This design was run with a modified .lib file in place of the original IHP SG13G2 PDK's. Gate delays, capacitances and power were changed (see the excerpt below), so these are not the results of the original IHP SG13G2. The PDK's .lef, .gds and wire RC files are unchanged.

### src/rtl/pipeline_stage_memory.sv
// Memory-access pipeline stage: issues loads/stores over a req/ack handshake,
// stalls upstream while an access is outstanding and registers the writeback result.
module pipeline_stage_memory #(
  parameter int DATA_WIDTH   = 32,
  parameter int REG_ID_WIDTH = 5
) (
  input  logic                      clock,
  input  logic                      reset,
  input  logic                      in_valid,
  input  logic                      in_mem_read,
  input  logic                      in_mem_write,
  input  logic [1:0]                in_size,
  input  logic                      in_sign_ext,
  input  logic [DATA_WIDTH-1:0]     in_addr,
  input  logic [DATA_WIDTH-1:0]     in_store_data,
  input  logic [REG_ID_WIDTH-1:0]   in_reg_write_id,
  input  logic [DATA_WIDTH-1:0]     in_reg_data,
  output logic                      stall_from_memory,
  output logic                      dm_req,
  output logic                      dm_we,
  output logic [DATA_WIDTH-1:0]     dm_addr,
  output logic [DATA_WIDTH/8-1:0]   dm_be,
  output logic [DATA_WIDTH-1:0]     dm_wdata,
  input  logic [DATA_WIDTH-1:0]     dm_rdata,
  input  logic                      dm_ack,
  output logic                      out_valid,
  output logic                      out_fault,
  output logic [REG_ID_WIDTH-1:0]   out_reg_write_id,
  output logic [DATA_WIDTH-1:0]     out_reg_data,
  output logic [REG_ID_WIDTH-1:0]   fwd_reg_id,
  output logic                      fwd_data_ready,
  output logic [DATA_WIDTH-1:0]     fwd_data
);
  localparam int LANES = DATA_WIDTH / 8;

  typedef enum logic {IDLE, ACCESS} state_t;

  typedef struct packed {
    logic                    we;
    logic [1:0]              size;
    logic                    sign;
    logic [DATA_WIDTH-1:0]   addr;
    logic [LANES-1:0]        be;
    logic [DATA_WIDTH-1:0]   wdata;
    logic [REG_ID_WIDTH-1:0] id;
    logic [DATA_WIDTH-1:0]   data;
  } req_t;

  state_t state;
  req_t   r;

  logic mem_op, fault;
  assign mem_op = in_valid & (in_mem_read | in_mem_write);
  assign fault  = mem_op & ((in_mem_read & in_mem_write) |
                            (in_size == 2'b11) |
                            ((in_size == 2'b01) & in_addr[0]) |
                            ((in_size == 2'b10) & (in_addr[1:0] != 2'b00)));

  // Byte enables and replicated write data are formed per lane before latching.
  logic [LANES-1:0]      st_be;
  logic [LANES-1:0][7:0] st_wdata;
  for (genvar i = 0; i < LANES; i++) begin : g_lane
    logic       be_l;
    logic [7:0] wd_l;
    always_comb begin
      be_l = 1'b1;
      wd_l = in_store_data[8*i +: 8];
      case (in_size)
        2'b00: begin
          be_l = (in_addr[1:0] == 2'(i));
          wd_l = in_store_data[7:0];
        end
        2'b01: begin
          be_l = (in_addr[1] == (i >= 2));
          wd_l = in_store_data[8*(i%2) +: 8];
        end
        default: ;
      endcase
    end
    assign st_be[i]    = be_l;
    assign st_wdata[i] = wd_l;
  end

  logic [7:0]            ld_byte;
  logic [15:0]           ld_half;
  logic [DATA_WIDTH-1:0] ld_data;
  always_comb begin
    case (r.addr[1:0])
      2'b00:   ld_byte = dm_rdata[7:0];
      2'b01:   ld_byte = dm_rdata[15:8];
      2'b10:   ld_byte = dm_rdata[23:16];
      default: ld_byte = dm_rdata[31:24];
    endcase
    ld_half = r.addr[1] ? dm_rdata[31:16] : dm_rdata[15:0];
    case (r.size)
      2'b00:   ld_data = {{(DATA_WIDTH-8){r.sign & ld_byte[7]}}, ld_byte};
      2'b01:   ld_data = {{(DATA_WIDTH-16){r.sign & ld_half[15]}}, ld_half};
      default: ld_data = dm_rdata;
    endcase
  end

  always_ff @(posedge clock or negedge reset) begin
    if (!reset) begin
      state            <= IDLE;
      r                <= '0;
      out_valid        <= 1'b0;
      out_fault        <= 1'b0;
      out_reg_write_id <= '0;
      out_reg_data     <= '0;
    end else begin
      case (state)
        IDLE: begin
          if (mem_op && !fault) begin
            r.we      <= in_mem_write;
            r.size    <= in_size;
            r.sign    <= in_sign_ext;
            r.addr    <= in_addr;
            r.be      <= st_be;
            r.wdata   <= st_wdata;
            r.id      <= in_reg_write_id;
            r.data    <= in_reg_data;
            state     <= ACCESS;
            out_valid <= 1'b0;
            out_fault <= 1'b0;
          end else begin
            out_valid        <= in_valid;
            out_fault        <= fault;
            out_reg_write_id <= fault ? '0 : in_reg_write_id;
            out_reg_data     <= in_reg_data;
          end
        end
        ACCESS: begin
          // Without ack a bubble goes downstream while upstream is held.
          if (dm_ack) begin
            state            <= IDLE;
            out_valid        <= 1'b1;
            out_fault        <= 1'b0;
            out_reg_write_id <= r.id;
            out_reg_data     <= r.we ? r.data : ld_data;
          end else begin
            out_valid <= 1'b0;
          end
        end
        default: state <= IDLE;
      endcase
    end
  end

  assign dm_req   = (state == ACCESS);
  assign dm_we    = dm_req & r.we;
  assign dm_addr  = dm_req ? {r.addr[DATA_WIDTH-1:2], 2'b00} : '0;
  assign dm_be    = dm_req ? r.be : '0;
  assign dm_wdata = dm_req ? r.wdata : '0;

  // Gated by reset so the stall drops the instant reset asserts.
  assign stall_from_memory = reset & ((state == IDLE) ? (mem_op & ~fault) : ~dm_ack);

  assign fwd_reg_id     = out_valid ? out_reg_write_id : '0;
  assign fwd_data       = out_valid ? out_reg_data : '0;
  assign fwd_data_ready = 1'b1;
endmodule
### config.mk
export PLATFORM = ihp-sg13g2
export DESIGN_NAME = pipeline_stage_memory
export DESIGN_NICKNAME = d
export VERILOG_FILES = /design/src/rtl/pipeline_stage_memory.sv
export SDC_FILE = /design/constraint.sdc
export NUM_CORES = 1
export LEC_CHECK = 0
export BUFFER_PORTS_ARGS = -buffer_cell sg13g2_buf_2
export CELL_PAD_IN_SITES_DETAIL_PLACEMENT = 1
export CELL_PAD_IN_SITES_GLOBAL_PLACEMENT = 1
export CORE_MARGIN = 20
export CORE_UTILIZATION = 45
export CTS_BUF_LIST = sg13g2_buf_8
export DETAILED_ROUTE_END_ITERATION = 10
export GPL_ROUTABILITY_DRIVEN = 0
export GPL_TIMING_DRIVEN = 0
export LIB_FILES = /design/modified/sg13g2_stdcell_typ_1p20V_25C.lib
export MAX_ROUTING_LAYER = Metal4
export PLACE_DENSITY_LB_ADDON = 0.1
export SETUP_SLACK_MARGIN = 0.4
export SYNTH_ARGS = -nofsm -noshare
export SYNTH_HDL_FRONTEND = slang
export SYNTH_SLANG_ARGS = --single-unit
### constraint.sdc
create_clock -name clock -period 1.84 [get_ports clock]
set_input_delay 0.276 -clock clock [delete_from_list [all_inputs] [get_ports clock]]
set_output_delay 0.276 -clock clock [all_outputs]
set_load 0.03 [all_outputs]
### ihp-sg13g2_excerpts/config.mk
# Excerpt of ihp-sg13g2/config.mk
# The design's config.mk overrides what is set with ?=.
export DONT_USE_CELLS += \
sg13g2_lgcp_1 \
sg13g2_sighold \
sg13g2_slgcp_1 \
sg13g2_dfrbp_2
export CORE_MARGIN ?= 17.5
export PLACE_DENSITY ?= 0.65
export MIN_ROUTING_LAYER    ?= Metal2
export MAX_ROUTING_LAYER    ?= Metal5
### ihp-sg13g2_excerpts/tech.lef
# Excerpt of ihp-sg13g2/lef/sg13g2_tech.lef
LAYER Metal1
  TYPE ROUTING ;
  DIRECTION HORIZONTAL ;
  PITCH 0.42 ;
  WIDTH 0.16 ;
END Metal1
LAYER Metal2
  TYPE ROUTING ;
  DIRECTION VERTICAL ;
  PITCH 0.48 ;
  WIDTH 0.20 ;
END Metal2
LAYER Metal3
  TYPE ROUTING ;
  DIRECTION HORIZONTAL ;
  PITCH 0.42 ;
  WIDTH 0.20 ;
END Metal3
LAYER Metal4
  TYPE ROUTING ;
  DIRECTION VERTICAL ;
  PITCH 0.48 ;
  WIDTH 0.20 ;
END Metal4
LAYER Metal5
  TYPE ROUTING ;
  DIRECTION HORIZONTAL ;
  PITCH 0.42 ;
  WIDTH 0.20 ;
END Metal5
# Excerpt of ihp-sg13g2/lef/sg13g2_stdcell.lef
SITE CoreSite
  CLASS CORE ;
  SIZE 0.48 BY 3.78 ;
END CoreSite
### ihp-sg13g2_excerpts/setRC.tcl
# Excerpt of ihp-sg13g2/setRC.tcl
# kohm/um and pF/um, for estimates until the routed wires are extracted.
set_layer_rc -layer Metal2 -resistance 2.53519E-03 -capacitance 1.69121E-04
set_layer_rc -layer Metal3 -resistance 1.54329E-03 -capacitance 1.82832E-04
set_layer_rc -layer Metal4 -resistance 6.31424E-04 -capacitance 1.66454E-04
set_layer_rc -layer Metal5 -resistance 6.84051E-04 -capacitance 8.57431E-05
set_wire_rc -signal -resistance 2.07259E-03 -capacitance 1.73072E-04
set_wire_rc -clock -resistance 2.48603E-03 -capacitance 1.44812E-04
### ihp-sg13g2_excerpts/modified/cells.lib
/* Modified .lib (not the original IHP SG13G2 values) */
/* An excerpt, not the whole library; the values are the modified ones that the flow read. Cells:
   for some kinds of gate, the type with the most instances after synthesis (run 1). It also covers
   part of the worst setup path after layout (run 1). Some of that path's arcs have their delay
   table, with only the index points near the path's slews and loads. Of an arc's conditions, only
   those that set its delay on the path are kept. Further tables are examples, with their first few
   index points only. Everything else is left out. */
/* /design/modified/sg13g2_stdcell_typ_1p20V_25C.lib (modified) */
library (sg13g2_stdcell_typ_1p20V_25C) {
  delay_model : table_lookup;
  capacitive_load_unit (1,pf);
  leakage_power_unit : "1pW";
  time_unit : "1ns";
  voltage_unit : "1V";
  nom_voltage : 1.2;
  power_lut_template (POWER_7x7ds1) {
    variable_1 : input_transition_time;
    variable_2 : total_output_net_capacitance;
  }
  lu_table_template (TIMING_DELAY_7x7ds1) {
    variable_1 : input_net_transition;
    variable_2 : total_output_net_capacitance;
  }
  power_lut_template (passive_POWER_7x1ds1) {
    variable_1 : input_transition_time;
  }
  cell (sg13g2_a21o_1) {
    area : 12.7008;
    pin (X) {
      direction : "output";
      function : "((A1*A2)+B1)";
      timing () {
        related_pin : "B1";
        timing_sense : positive_unate;
        timing_type : combinational;
        when : "(A1 * !A2)";
        cell_fall (TIMING_DELAY_7x7ds1) {
          index_1 ("0.0186, 0.0966");
          index_2 ("0.001, 0.0234");
          values ( \
            "0.0730136, 0.12535", \
            "0.0992655, 0.151903" \
          );
        }
      }
    }
    pin (A1) {
      direction : "input";
      capacitance : 0.00198383;
    }
    pin (A2) {
      direction : "input";
      capacitance : 0.00204936;
    }
    pin (B1) {
      direction : "input";
      capacitance : 0.00192109;
    }
  }
  cell (sg13g2_a21oi_1) {
    area : 9.072;
    cell_leakage_power : 208.348;
    pin (Y) {
      direction : "output";
      function : "!((A1*A2)+B1)";
    }
    pin (A1) {
      direction : "input";
      capacitance : 0.00220016;
    }
    pin (A2) {
      direction : "input";
      capacitance : 0.00222613;
    }
    pin (B1) {
      direction : "input";
      capacitance : 0.00210115;
    }
  }
  cell (sg13g2_a21oi_2) {
    area : 14.5152;
    pin (Y) {
      direction : "output";
      function : "!((A1*A2)+B1)";
      timing () {
        related_pin : "A2";
        timing_sense : negative_unate;
        timing_type : combinational;
        cell_fall (TIMING_DELAY_7x7ds1) {
          index_1 ("0.0186, 0.0966");
          index_2 ("0.001, 0.0468, 0.078");
          values ( \
            "0.0329873, 0.111719, 0.163673", \
            "0.0556474, 0.142003, 0.194368" \
          );
        }
      }
    }
    pin (A1) {
      direction : "input";
      capacitance : 0.00424352;
    }
    pin (A2) {
      direction : "input";
      capacitance : 0.0044386;
    }
    pin (B1) {
      direction : "input";
      capacitance : 0.00411728;
    }
  }
  cell (sg13g2_a221oi_1) {
    area : 14.5152;
    pin (Y) {
      direction : "output";
      function : "!((A1*A2)+(B1*B2)+C1)";
      timing () {
        related_pin : "A2";
        timing_sense : negative_unate;
        timing_type : combinational;
        when : "(A1 * B1 * !B2 * !C1)";
        cell_rise (TIMING_DELAY_7x7ds1) {
          index_1 ("0.0186, 0.0966, 0.174");
          index_2 ("0.001, 0.0234, 0.039");
          values ( \
            "0.096083, 0.257806, 0.368962", \
            "0.120599, 0.28334, 0.394664", \
            "0.137255, 0.30231, 0.413811" \
          );
        }
      }
    }
    pin (A1) {
      direction : "input";
      capacitance : 0.00216558;
    }
    pin (A2) {
      direction : "input";
      capacitance : 0.0021918;
    }
    pin (B1) {
      direction : "input";
      capacitance : 0.00213491;
    }
    pin (B2) {
      direction : "input";
      capacitance : 0.00220503;
    }
    pin (C1) {
      direction : "input";
      capacitance : 0.00208481;
    }
  }
  cell (sg13g2_and2_1) {
    area : 9.072;
    cell_leakage_power : 177.517;
    pin (X) {
      direction : "output";
      function : "(A*B)";
      timing () {
        related_pin : "A";
        timing_sense : positive_unate;
        timing_type : combinational;
        cell_rise (TIMING_DELAY_7x7ds1) {
          index_1 ("0.0186, 0.0966");
          index_2 ("0.001, 0.0234");
          values ( \
            "0.0590048, 0.120223", \
            "0.0876536, 0.149738" \
          );
        }
      }
      internal_power () {
        related_pin : "B";
        rise_power (POWER_7x7ds1) {
          index_1 ("0.0186, 0.0966, 0.174");
          index_2 ("0.001, 0.0234");
          values ( \
            "0.0111248, 0.0116978", \
            "0.0107738, 0.0112867", \
            "0.0107099, 0.0111374" \
          );
        }
      }
    }
    pin (A) {
      direction : "input";
      capacitance : 0.00185607;
    }
    pin (B) {
      direction : "input";
      capacitance : 0.00185137;
    }
  }
  cell (sg13g2_buf_1) {
    area : 7.2576;
    cell_leakage_power : 142.309;
    pin (X) {
      direction : "output";
      function : "A";
    }
    pin (A) {
      direction : "input";
      capacitance : 0.00201442;
    }
  }
  cell (sg13g2_buf_2) {
    area : 9.072;
    pin (X) {
      direction : "output";
      function : "A";
      timing () {
        related_pin : "A";
        timing_sense : positive_unate;
        timing_type : combinational;
        cell_rise (TIMING_DELAY_7x7ds1) {
          index_1 ("0.0186, 0.0966");
          index_2 ("0.001, 0.0468");
          values ( \
            "0.045976, 0.103486", \
            "0.0766769, 0.135073" \
          );
        }
      }
    }
    pin (A) {
      direction : "input";
      capacitance : 0.00233114;
    }
  }
  cell (sg13g2_buf_4) {
    area : 14.5152;
    pin (X) {
      direction : "output";
      function : "A";
      timing () {
        related_pin : "A";
        timing_sense : positive_unate;
        timing_type : combinational;
        cell_rise (TIMING_DELAY_7x7ds1) {
          index_1 ("0.0966, 0.174");
          index_2 ("0.001, 0.0936, 0.156");
          values ( \
            "0.0923008, 0.15527, 0.191181", \
            "0.116497, 0.181494, 0.217266" \
          );
        }
      }
    }
    pin (A) {
      direction : "input";
      capacitance : 0.00329491;
    }
  }
  cell (sg13g2_buf_8) {
    area : 23.5872;
    pin (X) {
      direction : "output";
      function : "A";
      timing () {
        related_pin : "A";
        timing_sense : positive_unate;
        timing_type : combinational;
        cell_fall (TIMING_DELAY_7x7ds1) {
          index_1 ("0.0186, 0.0966, 0.174");
          index_2 ("0.001, 0.1872");
          values ( \
            "0.0516935, 0.105439", \
            "0.0821624, 0.1369", \
            "0.102448, 0.15896" \
          );
        }
      }
    }
    pin (A) {
      direction : "input";
      capacitance : 0.00762354;
    }
  }
  cell (sg13g2_dfrbpq_1) {
    area : 48.9888;
    cell_leakage_power : 964.875;
    pin (Q) {
      direction : "output";
      function : "IQ";
      timing () {
        related_pin : "CLK";
        timing_sense : non_unate;
        timing_type : rising_edge;
        cell_rise (TIMING_DELAY_7x7ds1) {
          index_1 ("0.0186, 0.0966");
          index_2 ("0.001, 0.0234, 0.039");
          values ( \
            "0.156312, 0.221556, 0.264872", \
            "0.193883, 0.259702, 0.303134" \
          );
        }
      }
    }
    pin (CLK) {
      direction : "input";
      capacitance : 0.00246502;
      internal_power () {
        rise_power (passive_POWER_7x1ds1) {
          index_1 ("0.0186, 0.0966");
          values ( \
            "0.00817463, 0.00788877" \
          );
        }
      }
    }
    pin (D) {
      direction : "input";
      capacitance : 0.00126346;
    }
    pin (RESET_B) {
      direction : "input";
      capacitance : 0.00452713;
    }
    ff (IQ,IQN) {
      clear : "RESET_B'";
      clocked_on : "CLK";
      next_state : "D";
    }
  }
  cell (sg13g2_inv_1) {
    area : 5.4432;
    cell_leakage_power : 97.0249;
    pin (Y) {
      direction : "output";
      function : "!(A)";
      timing () {
        related_pin : "A";
        timing_sense : negative_unate;
        timing_type : combinational;
        cell_rise (TIMING_DELAY_7x7ds1) {
          index_1 ("0.0186, 0.0966, 0.174");
          index_2 ("0.001, 0.0234");
          values ( \
            "0.0154235, 0.0636727", \
            "0.0298751, 0.0955342", \
            "0.0370945, 0.120773" \
          );
        }
      }
    }
    pin (A) {
      direction : "input";
      capacitance : 0.00237998;
    }
  }
  cell (sg13g2_mux2_1) {
    area : 18.144;
    cell_leakage_power : 428.63;
    pin (X) {
      direction : "output";
      function : "(!S*A0)+(S*A1)";
      timing () {
        related_pin : "A0";
        timing_sense : positive_unate;
        timing_type : combinational;
        cell_rise (TIMING_DELAY_7x7ds1) {
          index_1 ("0.0186, 0.0966");
          index_2 ("0.001, 0.0234, 0.039");
          values ( \
            "0.049768, 0.0942547, 0.122218", \
            "0.0721395, 0.116836, 0.14486" \
          );
        }
      }
      internal_power () {
        related_pin : "S";
        rise_power (POWER_7x7ds1) {
          index_1 ("0.0186, 0.0966, 0.174");
          index_2 ("0.001, 0.0234");
          values ( \
            "0.00816909, 0.00851163", \
            "0.00808689, 0.00841206", \
            "0.00805881, 0.00832026" \
          );
        }
      }
    }
    pin (A0) {
      direction : "input";
      capacitance : 0.00228005;
    }
    pin (A1) {
      direction : "input";
      capacitance : 0.00236538;
    }
    pin (S) {
      direction : "input";
      capacitance : 0.00414125;
    }
  }
  cell (sg13g2_nand3_1) {
    area : 9.072;
    cell_leakage_power : 158.676;
    pin (Y) {
      direction : "output";
      function : "!(A*B*C)";
      timing () {
        related_pin : "A";
        timing_sense : negative_unate;
        timing_type : combinational;
        cell_rise (TIMING_DELAY_7x7ds1) {
          index_1 ("0.0186, 0.0966, 0.174");
          index_2 ("0.001, 0.0234, 0.039");
          values ( \
            "0.0163959, 0.0572078, 0.0848806", \
            "0.0315483, 0.0847155, 0.113278", \
            "0.0390672, 0.106575, 0.138429" \
          );
        }
      }
    }
    pin (A) {
      direction : "input";
      capacitance : 0.00293737;
    }
    pin (B) {
      direction : "input";
      capacitance : 0.00306968;
    }
    pin (C) {
      direction : "input";
      capacitance : 0.00303875;
    }
  }
  cell (sg13g2_nor2_1) {
    area : 7.2576;
    cell_leakage_power : 160.872;
    pin (Y) {
      direction : "output";
      function : "!(A+B)";
    }
    pin (A) {
      direction : "input";
      capacitance : 0.00340556;
    }
    pin (B) {
      direction : "input";
      capacitance : 0.00326935;
    }
  }
  cell (sg13g2_nor2b_1) {
    area : 9.072;
    pin (Y) {
      direction : "output";
      function : "!(A+!B_N)";
      timing () {
        related_pin : "A";
        timing_sense : negative_unate;
        timing_type : combinational;
        cell_rise (TIMING_DELAY_7x7ds1) {
          index_1 ("0.0186, 0.0966");
          index_2 ("0.001, 0.0234");
          values ( \
            "0.0303769, 0.144556", \
            "0.0500985, 0.17489" \
          );
        }
      }
    }
    pin (A) {
      direction : "input";
      capacitance : 0.0032743;
    }
    pin (B_N) {
      direction : "input";
      capacitance : 0.00253784;
    }
  }
  cell (sg13g2_o21ai_1) {
    area : 9.072;
    cell_leakage_power : 211.489;
    pin (Y) {
      direction : "output";
      function : "!((A1+A2)*B1)";
      timing () {
        related_pin : "A1";
        timing_sense : negative_unate;
        timing_type : combinational;
        cell_rise (TIMING_DELAY_7x7ds1) {
          index_1 ("0.0186, 0.0966, 0.174");
          index_2 ("0.001, 0.0234");
          values ( \
            "0.0454522, 0.152066", \
            "0.0648368, 0.174102", \
            "0.0774411, 0.19296" \
          );
        }
      }
    }
    pin (A1) {
      direction : "input";
      capacitance : 0.00276467;
    }
    pin (A2) {
      direction : "input";
      capacitance : 0.00273929;
    }
    pin (B1) {
      direction : "input";
      capacitance : 0.0026319;
    }
  }
  cell (sg13g2_or2_1) {
    area : 9.072;
    cell_leakage_power : 264.258;
    pin (X) {
      direction : "output";
      function : "(A+B)";
      timing () {
        related_pin : "A";
        timing_sense : positive_unate;
        timing_type : combinational;
        cell_rise (TIMING_DELAY_7x7ds1) {
          index_1 ("0.0186, 0.0966, 0.174");
          index_2 ("0.001, 0.0234, 0.039");
          values ( \
            "0.0445297, 0.0966494, 0.130961", \
            "0.073889, 0.126422, 0.160776", \
            "0.0928226, 0.146043, 0.180364" \
          );
        }
      }
    }
    pin (A) {
      direction : "input";
      capacitance : 0.00259219;
    }
    pin (B) {
      direction : "input";
      capacitance : 0.00241198;
    }
  }
  cell (sg13g2_tiehi) {
    area : 7.2576;
    cell_leakage_power : 73.1633;
    pin (L_HI) {
      direction : "output";
      function : "1";
    }
  }
}
The following results are with the modified .lib, not the original.
The excerpt's cells in the synthesized netlist (run 1)
{"cell": "dfrbpq_1", "count": 149, "total_area_um2": 7299.3}
{"cell": "mux2_1", "count": 107, "total_area_um2": 1941.4}
{"cell": "and2_1", "count": 103, "total_area_um2": 934.4}
{"cell": "a21oi_1", "count": 74, "total_area_um2": 671.3}
{"cell": "o21ai_1", "count": 70, "total_area_um2": 635.0}
{"cell": "buf_1", "count": 49, "total_area_um2": 355.6}
{"cell": "nand3_1", "count": 38, "total_area_um2": 344.7}
{"cell": "nor2_1", "count": 36, "total_area_um2": 261.3}
{"cell": "nor2b_1", "count": 27, "total_area_um2": 244.9}
{"cell": "inv_1", "count": 14, "total_area_um2": 76.2}
{"cell": "buf_4", "count": 12, "total_area_um2": 174.2}
{"cell": "a221oi_1", "count": 11, "total_area_um2": 159.7}
{"cell": "buf_2", "count": 10, "total_area_um2": 90.7}
{"cell": "a21o_1", "count": 9, "total_area_um2": 114.3}
{"cell": "or2_1", "count": 7, "total_area_um2": 63.5}
{"cell": "buf_8", "count": 5, "total_area_um2": 117.9}
{"cell": "a21oi_2", "count": 1, "total_area_um2": 14.5}
{"cell": "tiehi", "count": 1, "total_area_um2": 7.3}
{"cell": "types not in the excerpt (11)", "count": 147, "total_area_um2": 1587.6}
{"cell": "all cells", "count": 870, "total_area_um2": 15094.0}

Slew, load and delay along the final worst setup path (run 1)
Extracted parasitics: loads include the wires, and delays are computed at the effective capacitance, not at the whole load.
{"block": "layout_launch", "kind": "input to output", "port_arrival_ns": 0.2760}
{"cell": "buf_2", "pins": "A->X", "edges": "fall->fall", "wire_delay_in_ns": 0.0001, "in_slew_ns": 0.0002, "fanout": 5, "load_cap_pF": 0.0282, "arc_delay_ns": 0.0723, "t_out_ns": 0.3484}
{"cell": "a21o_1", "pins": "B1->X", "edges": "fall->fall", "wire_delay_in_ns": 0.0008, "in_slew_ns": 0.0448, "fanout": 1, "load_cap_pF": 0.0066, "arc_delay_ns": 0.0950, "t_out_ns": 0.4442}
{"cell": "a221oi_1", "pins": "A2->Y", "edges": "fall->rise", "wire_delay_in_ns": 0.0001, "in_slew_ns": 0.0299, "fanout": 1, "load_cap_pF": 0.0066, "arc_delay_ns": 0.1401, "t_out_ns": 0.5844}
{"cell": "buf_4", "pins": "A->X", "edges": "rise->rise", "wire_delay_in_ns": 0.0001, "in_slew_ns": 0.1196, "fanout": 4, "load_cap_pF": 0.0198, "arc_delay_ns": 0.1123, "t_out_ns": 0.6968}
{"cell": "a21oi_2", "pins": "A2->Y", "edges": "rise->fall", "wire_delay_in_ns": 0.0003, "in_slew_ns": 0.0328, "fanout": 1, "load_cap_pF": 0.0098, "arc_delay_ns": 0.0525, "t_out_ns": 0.7497}
{"cell": "buf_8", "pins": "A->X", "edges": "fall->fall", "wire_delay_in_ns": 0.0001, "in_slew_ns": 0.0397, "fanout": 8, "load_cap_pF": 0.0451, "arc_delay_ns": 0.0723, "t_out_ns": 0.8221}
{"cell": "buf_4", "pins": "A->X", "edges": "fall->fall", "wire_delay_in_ns": 0.0010, "in_slew_ns": 0.0262, "fanout": 3, "load_cap_pF": 0.0119, "arc_delay_ns": 0.0604, "t_out_ns": 0.8834}
{"cell": "buf_4", "pins": "A->X", "edges": "fall->fall", "wire_delay_in_ns": 0.0001, "in_slew_ns": 0.0198, "fanout": 8, "load_cap_pF": 0.0424, "arc_delay_ns": 0.0749, "t_out_ns": 0.9584}
{"cell": "nor2b_1", "pins": "A->Y", "edges": "fall->rise", "wire_delay_in_ns": 0.0006, "in_slew_ns": 0.0375, "fanout": 1, "load_cap_pF": 0.0037, "arc_delay_ns": 0.0493, "t_out_ns": 1.0083}
{"cell": "buf_2", "pins": "A->X", "edges": "rise->rise", "wire_delay_in_ns": 0.0000, "in_slew_ns": 0.0443, "fanout": 1, "load_cap_pF": 0.0344, "arc_delay_ns": 0.0979, "t_out_ns": 1.1062}
{"block": "layout_path_end", "arrival_time_ns": 1.1069, "t_required_ns": 1.5640, "path_slack_ns": 0.4571}

The following results are with the modified .lib, not the original.
==> results of run 1 <==
## repair_timing
item,4_1_cts,5_1_grt
resized for setup,38,21
setup endpoints to repair,75,59
pin swaps,0,1
setup buffers,0,3
hold buffers,0,0
## where the power goes
group | switching [W] | internal [W] | total, W
logic | 0.00135 | 0.000965 | 0.00231
clock network | 0.00100 | 0.00154 | 0.00254
registers | 0.000284 | 0.00401 | 0.00430
total | 0.00263 | 0.00652 | 0.00915
## cells by family after synthesis
| kind of cell | after synthesis |
|---|---|
| other cells | 2 |
| flops | 149 |
| mux | 107 |
| simple gates | 303 |
| buf+inv | 97 |
| compound gates | 212 |
## final timing paths
check                                     to  slack, ps  cells after the start
setup / recovery           stall_from_memory        460                     10
hold / removal                         r[92]        190                      2
setup reg to reg             out_reg_data[4]        570                      9
hold reg to reg                        r[55]        250                      2
max in group asynchronous              r[20]        860                      5
min in group asynchronous              r[60]        490                      3
## flip-flops by register name, summed over array words and instances (netlist names)
name and flops:
r 109, out_reg_data 32, out_reg_write_id 5, dm_req 1
out_fault 1, out_valid 1
## Yosys cell counts
library cell | instances | area share
dfrbpq_1 | 149 | 0.48
mux2_1 | 107 | 0.13
and2_1 | 103 | 0.062
a21oi_1 | 74 | 0.044
o21ai_1 | 70 | 0.042
buf_1 | 49 | 0.024
a22oi_1 | 47 | 0.034
nand3_1 | 38 | 0.023
nand2_1 | 36 | 0.017
nand2b_1 | 36 | 0.022
nor2_1 | 36 | 0.017
nor2b_1 | 27 | 0.016
inv_1 | 14 | 0.0050
buf_4 | 12 | 0.012
a221oi_1 | 11 | 0.011
buf_2 | 10 | 0.0060
a21o_1 | 9 | 0.0076
nor3_1 | 9 | 0.0054
nand4_1 | 7 | 0.0050
or2_1 | 7 | 0.0042
buf_16 | 6 | 0.018
buf_8 | 5 | 0.0078
nor2_2 | 2 | 0.0014
a21oi_2 | 1 | 0.00096
inv_2 | 1 | 0.00048
nand2_2 | 1 | 0.00072
or3_1 | 1 | 0.00084
tiehi | 1 | 0.00048
tielo | 1 | 0.00048
## cell type report
class	instances	area, um2
clock inverter	11	59.9
buffer	82	1100
fill	2163	12700
sequential	149	7300
inverter	15	83.5
clock buffer	49	1160
multi-input combinational	622	6700
tie	3	21.8
timing repair buffer	373	3400
## routing by layer
| metal | GRT usage | wire length [um] |
|---|---|---|
| Metal2 | 0.293 | 24000 |
| Metal3 | 0.215 | 22900 |
| Metal4 | 0.000445 | 1090 |
| Metal5 | - | 0 |
## metrics by stage
stage                     hold slack, ps   util  instances
final                                188  0.610       1304
after global placement               237  0.543       1152
after detailed placement             241  0.563       1241
after CTS                            167  0.606       1301
after floorplan                      231      -        871
after global routing                 160  0.610       1304
## worst register-to-register path, stage delays in order (launching register included)
cell and delay, ps:
dfrbpq_1 160, buf_2 80, buf_2 80, buf_1 160, buf_1 140, buf_1 160
nor2_1 60, o21ai_1 70, nand4_1 130, a22oi_1 100
==> flow_summary_export.csv, run 1 <==
group,metric,value,unit
run_status,status,"complete, but fails checks",
run_status,violations,"fanout limit",
timing,grt_setup_unrepaired,"yes",
cells_and_area,n_antenna_cell,0,
cells_and_area,nNetsFinal,1437,
placed_design,place_ws,133,ps
timing,fin_crit_sh,0.752,
setup_path,startpoint_type,"primary input",
setup_path,crit_top_cell,"buf_4",
yosys,synth_simple_gate_area_frac,0.175,
setup_path,crit_chain,"buf_2 > a21o_1 > a221oi_1 > buf_4 > a21oi_2 > buf_8 > buf_4 > buf_4 > nor2b_1 > buf_2",
die,core,32500,um2
cells_and_area,postLayoutCellArea,19800,um2
power_and_ir_drop,power,0.00915,W
setup_path,worstSetupPathType,"primary input to output pin",
timing,worst_slack,457,ps
cts,cts_root_buf,"buf_8",
yosys,synth_mux_area_frac,0.129,
cts,cts_buffer_depth,3,
yosys,synth_compound_area_frac,0.139,
placed_design,dpl_cell_area,18300,um2
flow_run,drv_cap,0,
cts,htree_levels,5,
yosys,yosysSeqAreaShare,0.484,
cts,cts_buffers,49,
yosys,syn_area_per_cell,17.4,um2
routing,first_pass_iters,5,
die,chipWidth,223,um
yosys,ys.warnings.count,1,
setup_path,path_delay_family,"buffers and inverters",
timing,fin_tns_setup,0,ps
cts,cts_tree,"done",
cts,insertion_delay,230,ps
timing,timing.slew.headroom,0.877,
cells_and_area,layout_common_cells,"buf_2 (292), dfrbpq_1 (148), buf_1 (118), mux2_1 (107), and2_1 (101)",
yosys,ys_ff_latch,149,
yosys,synth_area,15100,um2
die,dieArea,49800,um2
placed_design,dp_hpwl,38.4,mm
timing,drv_fanout,1,
routing,viasPerCell,6.18,
routing,drt-total-wl,48.0,mm
yosys,ys_types,29,
global_route,grt_pass1_wl,68.8,mm
setup_path,cp.required,1560,ps
routing,drc,0,
setup_path,path_buf_inv,6,
global_route,antenna_found_initial,0,
timing,worst_pin_slew,308,ps
routing,ant_nets,0,
timing,setup_violations,0,
global_route,grt_pass1_vias,8715,
die,ios,290,
routing,vias,8059,
global_route,grt-ovfl-total,0,
timing,slew_viol_final,0,
timing,hold_violations,0,
power_and_ir_drop,power_per_cell_area,462,nW/um2
setup_path,r2r-start,"r[74]",
hold_path,min_from,"in_addr[19]",
setup_path,path_max_fanout,8,
yosys,synth_comb_area_leader,"simple AND/OR/NAND/NOR gates",
routing,first_iter_violations,401,
routing,routedWlPerCell,36.8,um
timing,clock_skew,4.95,ps
setup_path,cp-end-kind,"output pin",
power_and_ir_drop,ir_worst_vdd,0.0101,V
hold_path,hp-class,"primary input to register",
timing,fmax,723,MHz
cells_and_area,final_common_cell,"buf_2",
die,die_h,223,um
cells_and_area,layout-area-overhead-vs-synth,31.3,%
cts,clock-sinks,149,
cts,clk_pin_slew,20,ps
yosys,synth_xor_area_frac,0,
global_route,grt_max_degree,17,
setup_path,critPathArrivalTime,1110,ps
placed_design,io_buffers,281,
timing,fin_crit,1380,ps
global_route,gr-usage-all-layers,0.173,
die,initial_core_util,0.465,
setup_path,cpMaxStageDelayCell,"a221oi_1",
die,num_tap_cells,0,
yosys,postSynthCellCount,870,
cells_and_area,drive_gt1_frac,0.303,
power_and_ir_drop,p_leak,1120,nW
setup_path,critical-path-max-stage-delay,140,ps
setup_path,cp-startpoint,"in_size[1]",
die,row_count,47,
(Power assumes the default switching activity.)
==> run 2, diff against run 1 <==
CORE_UTILIZATION = 38   (was 45)
clock period = 1.2 ns   (was 1.84 ns; I/O delays follow)
The following results are with the modified .lib, not the original.
==> run 2 against run 1 <==
Clock power grew 56%. Sequential share of layout area shrank 6.2 points. Setup slack lost 420 ps. Critical endpoint unchanged. Total power grew 67%. Routed wire length grew 11%. Largest power group unchanged. The flow still finishes with violations (fanout limit). Worst hold slack lost 100 ps. First-iteration DRC count grew 2.2%. Cell area grew 20%. Die area grew 15%. Final cell count grew 4.1%. Highest routed layer unchanged.
==> flow_summary_export.csv, run 2 (synthesized netlist as in run 1, its figures left out) <==
group,metric,value,unit
routing,first_pass_iters,4,
power_and_ir_drop,p_clk_frac,0.260,
setup_path,critPathArrivalTime,980,ps
cells_and_area,n_fill_cell,2346,
routing,first_iter_violations,410,
die,dieArea,57300,um2
run_status,violations,"fanout limit",
die,num_tap_cells,0,
placed_design,dp_hpwl,40.0,mm
run_status,status,"complete, but fails checks",
timing,fin_crit,1160,ps
timing,setup_violations,0,
die,die_h,239,um
cells_and_area,fin_util,0.611,
power_and_ir_drop,switching_share,0.286,
cts,clock-sinks,149,
power_and_ir_drop,p_comb_frac,0.307,
setup_path,path_max_fanout,8,
cts,clk_pin_slew,30,ps
timing,clock_skew,17.1,ps
timing,grt_setup_unrepaired,"yes",
timing,drv_fanout,1,
die,ios,290,
routing,wl_metal2,27.7,mm
setup_path,worstSetupPathType,"register to output pin",
setup_path,cp.required,1020,ps
hold_path,hp-class,"primary input to register",
cells_and_area,drive_gt1_frac,0.410,
timing,fmax,861,MHz
cells_and_area,nNetsFinal,1490,
cells_and_area,layout-area-overhead-vs-synth,58.0,%
timing,slew_viol_final,0,
cts,htree_levels,5,
power_and_ir_drop,seqPwrFrac,0.434,
die,initial_core_util,0.386,
routing,metal4_wirelength,1.51,mm
power_and_ir_drop,power_per_cell_area,639,nW/um2
timing,hold-worst-slack,83.4,ps
routing,viasPerCell,6.16,
timing,fin_crit_sh,0.968,
routing,drt-total-wl,53.0,mm
die,row_count,52,
power_and_ir_drop,p_int,0.0109,W
global_route,grt_pass1_vias,8974,
routing,routedWlPerCell,39.1,um
cells_and_area,final_common_cell,"buf_2",
timing,hold_violations,0,
power_and_ir_drop,power.switching,0.00436,W
setup_path,startpoint_type,"register",
global_route,gr-usage-all-layers,0.161,
setup_path,cp-end-kind,"output pin",
placed_design,io_buffers,281,
timing,worst_pin_slew,214,ps
die,chipWidth,239,um
power_and_ir_drop,ir_worst_vdd,0.0127,V
global_route,grt-ovfl-total,0,
cts,cts_buffers,49,
timing,worst_slack,38.8,ps
die,core,39100,um2
cells_and_area,largest_register,"r",
cts,cts_buffer_depth,3,
timing,fin_tns_setup,0,ps
cts,insertion_delay,250,ps
routing,drc,0,
cts,cts_root_buf,"buf_8",
routing,vias,8365,
global_route,grt_pass1_wl,74.0,mm
timing,timing.slew.headroom,0.915,
global_route,antenna_found_initial,0,
global_route,grt_max_degree,17,
cells_and_area,n_antenna_cell,0,
routing,dr_wl_metal3,23.8,mm
cells_and_area,reg.largest.list,"r (109), out_reg_data (32), out_reg_write_id (5)",
cells_and_area,largest_reg_flops,109,
flow_run,drv_cap,0,
placed_design,place_ws,-463,ps
power_and_ir_drop,p_leak,1490,nW
cells_and_area,layout_common_cells,"buf_2 (202), buf_8 (192), dfrbpq_1 (147), mux2_1 (107), buf_1 (88)",
cts,cts_tree,"done",
routing,ant_nets,0,
run 2: cell types whose count changed in the layout (fill, tap and decap cells not counted), moves of 7 or more:
cell / change
buf_16: +40
buf_4: +7
buf_8: +126
buf_1: -30
and2_1: -63
and2_2: +63
buf_2: -90
run 2: metrics by stage:
| step | instance area [um2] | std cells | total power, W |
|---|---|---|---|
| 2_1_floorplan | 15600 | 871 | 0.00875 |
| 3_3_place_gp | 18200 | 1152 | 0.00997 |
| 3_5_place_dp | 18800 | 1241 | 0.0102 |
| 4_1_cts | 22900 | 1333 | 0.0149 |
| 5_1_grt | 23900 | 1357 | 0.0159 |
| 6_report | 23900 | 1357 | 0.0153 |
run 2: final cells by class:
type                            instances  area (um2)  share of cell area
Clock buffer                           49        1160              0.0484
Inverter                               15        94.3             0.00395
Buffer                                 82        1840              0.0770
Clock inverter                         11        59.9             0.00251
Tie cell                                3        21.8            0.000913
Timing Repair Buffer                  426        6510               0.273
Multi-Input combinational cell        622        6870               0.288
Sequential cell                       149        7300               0.306
run 2: per-layer routing:
metal,vias to the layer above,part of all wire,global-route usage
Metal3,183,0.45,0.191
Metal2,4072,0.52,0.281
Metal5,-,0,-
Metal4,0,0.029,0.00166
Metal1,4110,-,-
run 2: worst max-delay path, cell delays in order (launching register included):
cell and delay (ps):
dfrbpq_2 190, buf_8 70, inv_4 30, buf_8 60, buf_16 50, a21oi_2 40
buf_8 70, buf_16 60, buf_16 60, nor2b_2 50, buf_8 70
run 2: path summary, 6_finish.rpt:
check	start	endpoint	slack [ps]	cells past startpoint
max	dm_req	stall_from_memory	40	10
min	in_reg_data[11]	r[11]	80	2
max reg2reg	dm_req	out_reg_data[18]	110	12
min reg2reg	r[67]	r[67]	250	2
max in group asynchronous	reset	r[56]	280	5
min in group asynchronous	reset	r[30]	340	3
run 2: power groups by stage:
stage	Sequential (W)	Clock, W	Combinational, W
5_1_grt	0.00672	0.00421	0.00500
2_1_floorplan	0.00664	0	0.00211
4_1_cts	0.00660	0.00396	0.00435
3_3_place_gp	0.00660	0	0.00337
6_report	0.00661	0.00396	0.00468
3_5_place_dp	0.00661	0	0.00358
run 2: repair_timing:
action,4_1_cts,5_1_grt
hold endpoints to repair,0,0
pin swaps,8,11
endpoints found under the setup margin,330,305
resized for setup,325,135
hold buffers,0,0
setup buffers,32,24
==> run 3, diff against run 2 <==
CORE_MARGIN = 22   (was 20)
clock period = 1.05 ns   (was 1.2 ns; I/O delays follow)
The following results are with the modified .lib, not the original.
==> run 3 against run 2 <==
The flow finishes with violations (fanout limit, setup timing). Count of clock-buffer cells in the layout unchanged. Routed wire length up 8.1%. Register-to-register slack worse by 110 ps. Sequential share of layout area down 2.9 points. Combinational power up 33%. Non-clock buffer count up 43. Flip-flop and latch count unchanged. Final cell count up 3.2%. Critical path depth down 1. Setup slack worse by 140 ps. First-iteration DRC count up 30%. Via count up 6.0%. Critical path type unchanged. Largest cell class unchanged.
==> flow_summary_export.csv, run 3 (synthesized netlist as in run 1, its figures left out) <==
group,metric,value,unit
timing,worst_pin_slew,196,ps
cells_and_area,fin_util,0.678,
timing,grt_setup_unrepaired,"yes",
routing,drc,0,
timing,worst_slack,-103,ps
die,row_count,52,
power_and_ir_drop,p_comb_frac,0.337,
power_and_ir_drop,power.switching,0.00531,W
routing,ant_nets,0,
cells_and_area,final_common_cell,"buf_8",
setup_path,cp-end-kind,"output pin",
power_and_ir_drop,seqPwrFrac,0.415,
cells_and_area,layout-area-overhead-vs-synth,75.8,%
global_route,grt-ovfl-total,0,
cells_and_area,layout_common_cells,"buf_8 (235), buf_2 (166), dfrbpq_1 (111), mux2_1 (107)",
die,die_h,243,um
setup_path,path_max_fanout,8,
cts,ctsHoldBuffers,0,
cts,insertion_delay,240,ps
cts,clock-sinks,149,
setup_path,cp.required,890,ps
routing,wl_metal2,29.5,mm
cells_and_area,reg.largest.list,"r (109), out_reg_data (32), out_reg_write_id (5)",
cts,cts_tree,"done",
power_and_ir_drop,p_clk_frac,0.248,
cts,cts_buffer_depth,3,
timing,fin_crit,1150,ps
setup_path,startpoint_type,"register",
cts,clk_pin_slew,20,ps
hold_path,hp-class,"primary input to register",
cts,cts_root_buf,"buf_8",
die,core,39200,um2
die,dieArea,59200,um2
power_and_ir_drop,p_int,0.0132,W
placed_design,dp_hpwl,40.4,mm
cts,htree_levels,5,
routing,dr_wl_metal3,25.5,mm
routing,metal4_wirelength,2.28,mm
timing,clock_skew,7.81,ps
setup_path,worstSetupPathType,"register to output pin",
die,initial_core_util,0.386,
routing,vias,8864,
global_route,grt_pass1_vias,9383,
timing,hold_violations,0,
die,ios,290,
placed_design,io_buffers,281,
cells_and_area,drive_gt1_frac,0.484,
run_status,status,"complete, but fails checks",
timing,fin_crit_sh,1.10,
power_and_ir_drop,ir_worst_vdd,0.0126,V
setup_path,critPathArrivalTime,1000,ps
cells_and_area,largest_reg_flops,109,
global_route,gr-usage-all-layers,0.164,
placed_design,dpl_cell_area,19300,um2
timing,hold-worst-slack,68.1,ps
power_and_ir_drop,p_leak,1370,nW
timing,drv_fanout,1,
cells_and_area,nNetsFinal,1533,
routing,viasPerCell,6.33,
routing,routedWlPerCell,40.9,um
cells_and_area,n_antenna_cell,0,
timing,timing.slew.headroom,0.922,
routing,drt-total-wl,57.3,mm
global_route,grt_max_degree,17,
timing,slew_viol_final,0,
cells_and_area,largest_register,"r",
cells_and_area,postLayoutCellArea,26500,um2
power_and_ir_drop,power,0.0185,W
power_and_ir_drop,switching_share,0.288,
die,chipWidth,243,um
routing,first_iter_violations,535,
global_route,antenna_found_initial,0,
timing,fmax,867,MHz
run_status,violations,"fanout limit, setup timing",
global_route,grt_pass1_wl,77.2,mm
flow_run,drv_cap,0,
routing,first_pass_iters,5,
power_and_ir_drop,power_per_cell_area,696,nW/um2
die,num_tap_cells,0,
timing,setup_violations,65,
cts,cts_buffers,49,
timing,fin_tns_setup,-3670,ps
-- run 3: power by group through the flow --
stage                     combinational [W]  sequential, W  clock (W)
final                               0.00622        0.00766    0.00458
after global routing                0.00660        0.00778    0.00484
after CTS                           0.00537        0.00753    0.00453
after detailed placement            0.00427        0.00754          0
after global placement              0.00402        0.00754          0
after floorplan                     0.00257        0.00759          0
-- run 3: repair_timing --
action	4_1_cts	5_1_grt
pin swaps	17	26
endpoints found under the setup margin	366	388
setup buffers	44	55
hold endpoints to repair	0	0
gates resized for setup	413	254
-- run 3: critical path: stages (launching register included) --
cell and delay (ps):
dfrbpq_2 190, buf_8 80, buf_16 60, buf_16 60, buf_16 60, buf_16 60
buf_16 60, buf_16 60, and2_2 80, buf_8 70
-- run 3: metal layers --
layer	GRT usage	up-vias	share of wire
Metal2	0.283	4396	0.52
Metal4	0.00865	0	0.040
Metal5	-	-	0
Metal3	0.192	265	0.44
Metal1	-	4203	-
-- run 3: metrics by stage --
| stage | std cells | setup WS (ps) |
|---|---|---|
| after floorplan | 871 | 106 |
| after global placement | 1152 | -901 |
| after detailed placement | 1241 | -583 |
| after CTS | 1346 | -112 |
| after global routing | 1401 | -164 |
| final | 1401 | -103 |
-- run 3: layout make-up --
cell class                      count  area (um2)
Tie cell                            3        21.8
Fill cell                        2202       12600
Sequential cell                   149        7370
Inverter                           15         112
Timing Repair Buffer              469        8710
Buffer                             82        2100
Clock buffer                       49        1160
Clock inverter                     12        65.3
Multi-Input combinational cell    622        7000
-- run 3: worst paths after layout --
path                                  endpoint  slack (ps)  startpoint  cells past startpoint
setup / recovery                  dm_wdata[16]        -100      dm_req                      9
hold / removal                           r[75]          70  in_addr[2]                      2
setup reg to reg               out_reg_data[2]           0      dm_req                      8
hold reg to reg                          r[61]         250       r[61]                      2
max in group asynchronous  out_reg_write_id[2]         420       reset                      4
min in group asynchronous                r[78]         310       reset                      3
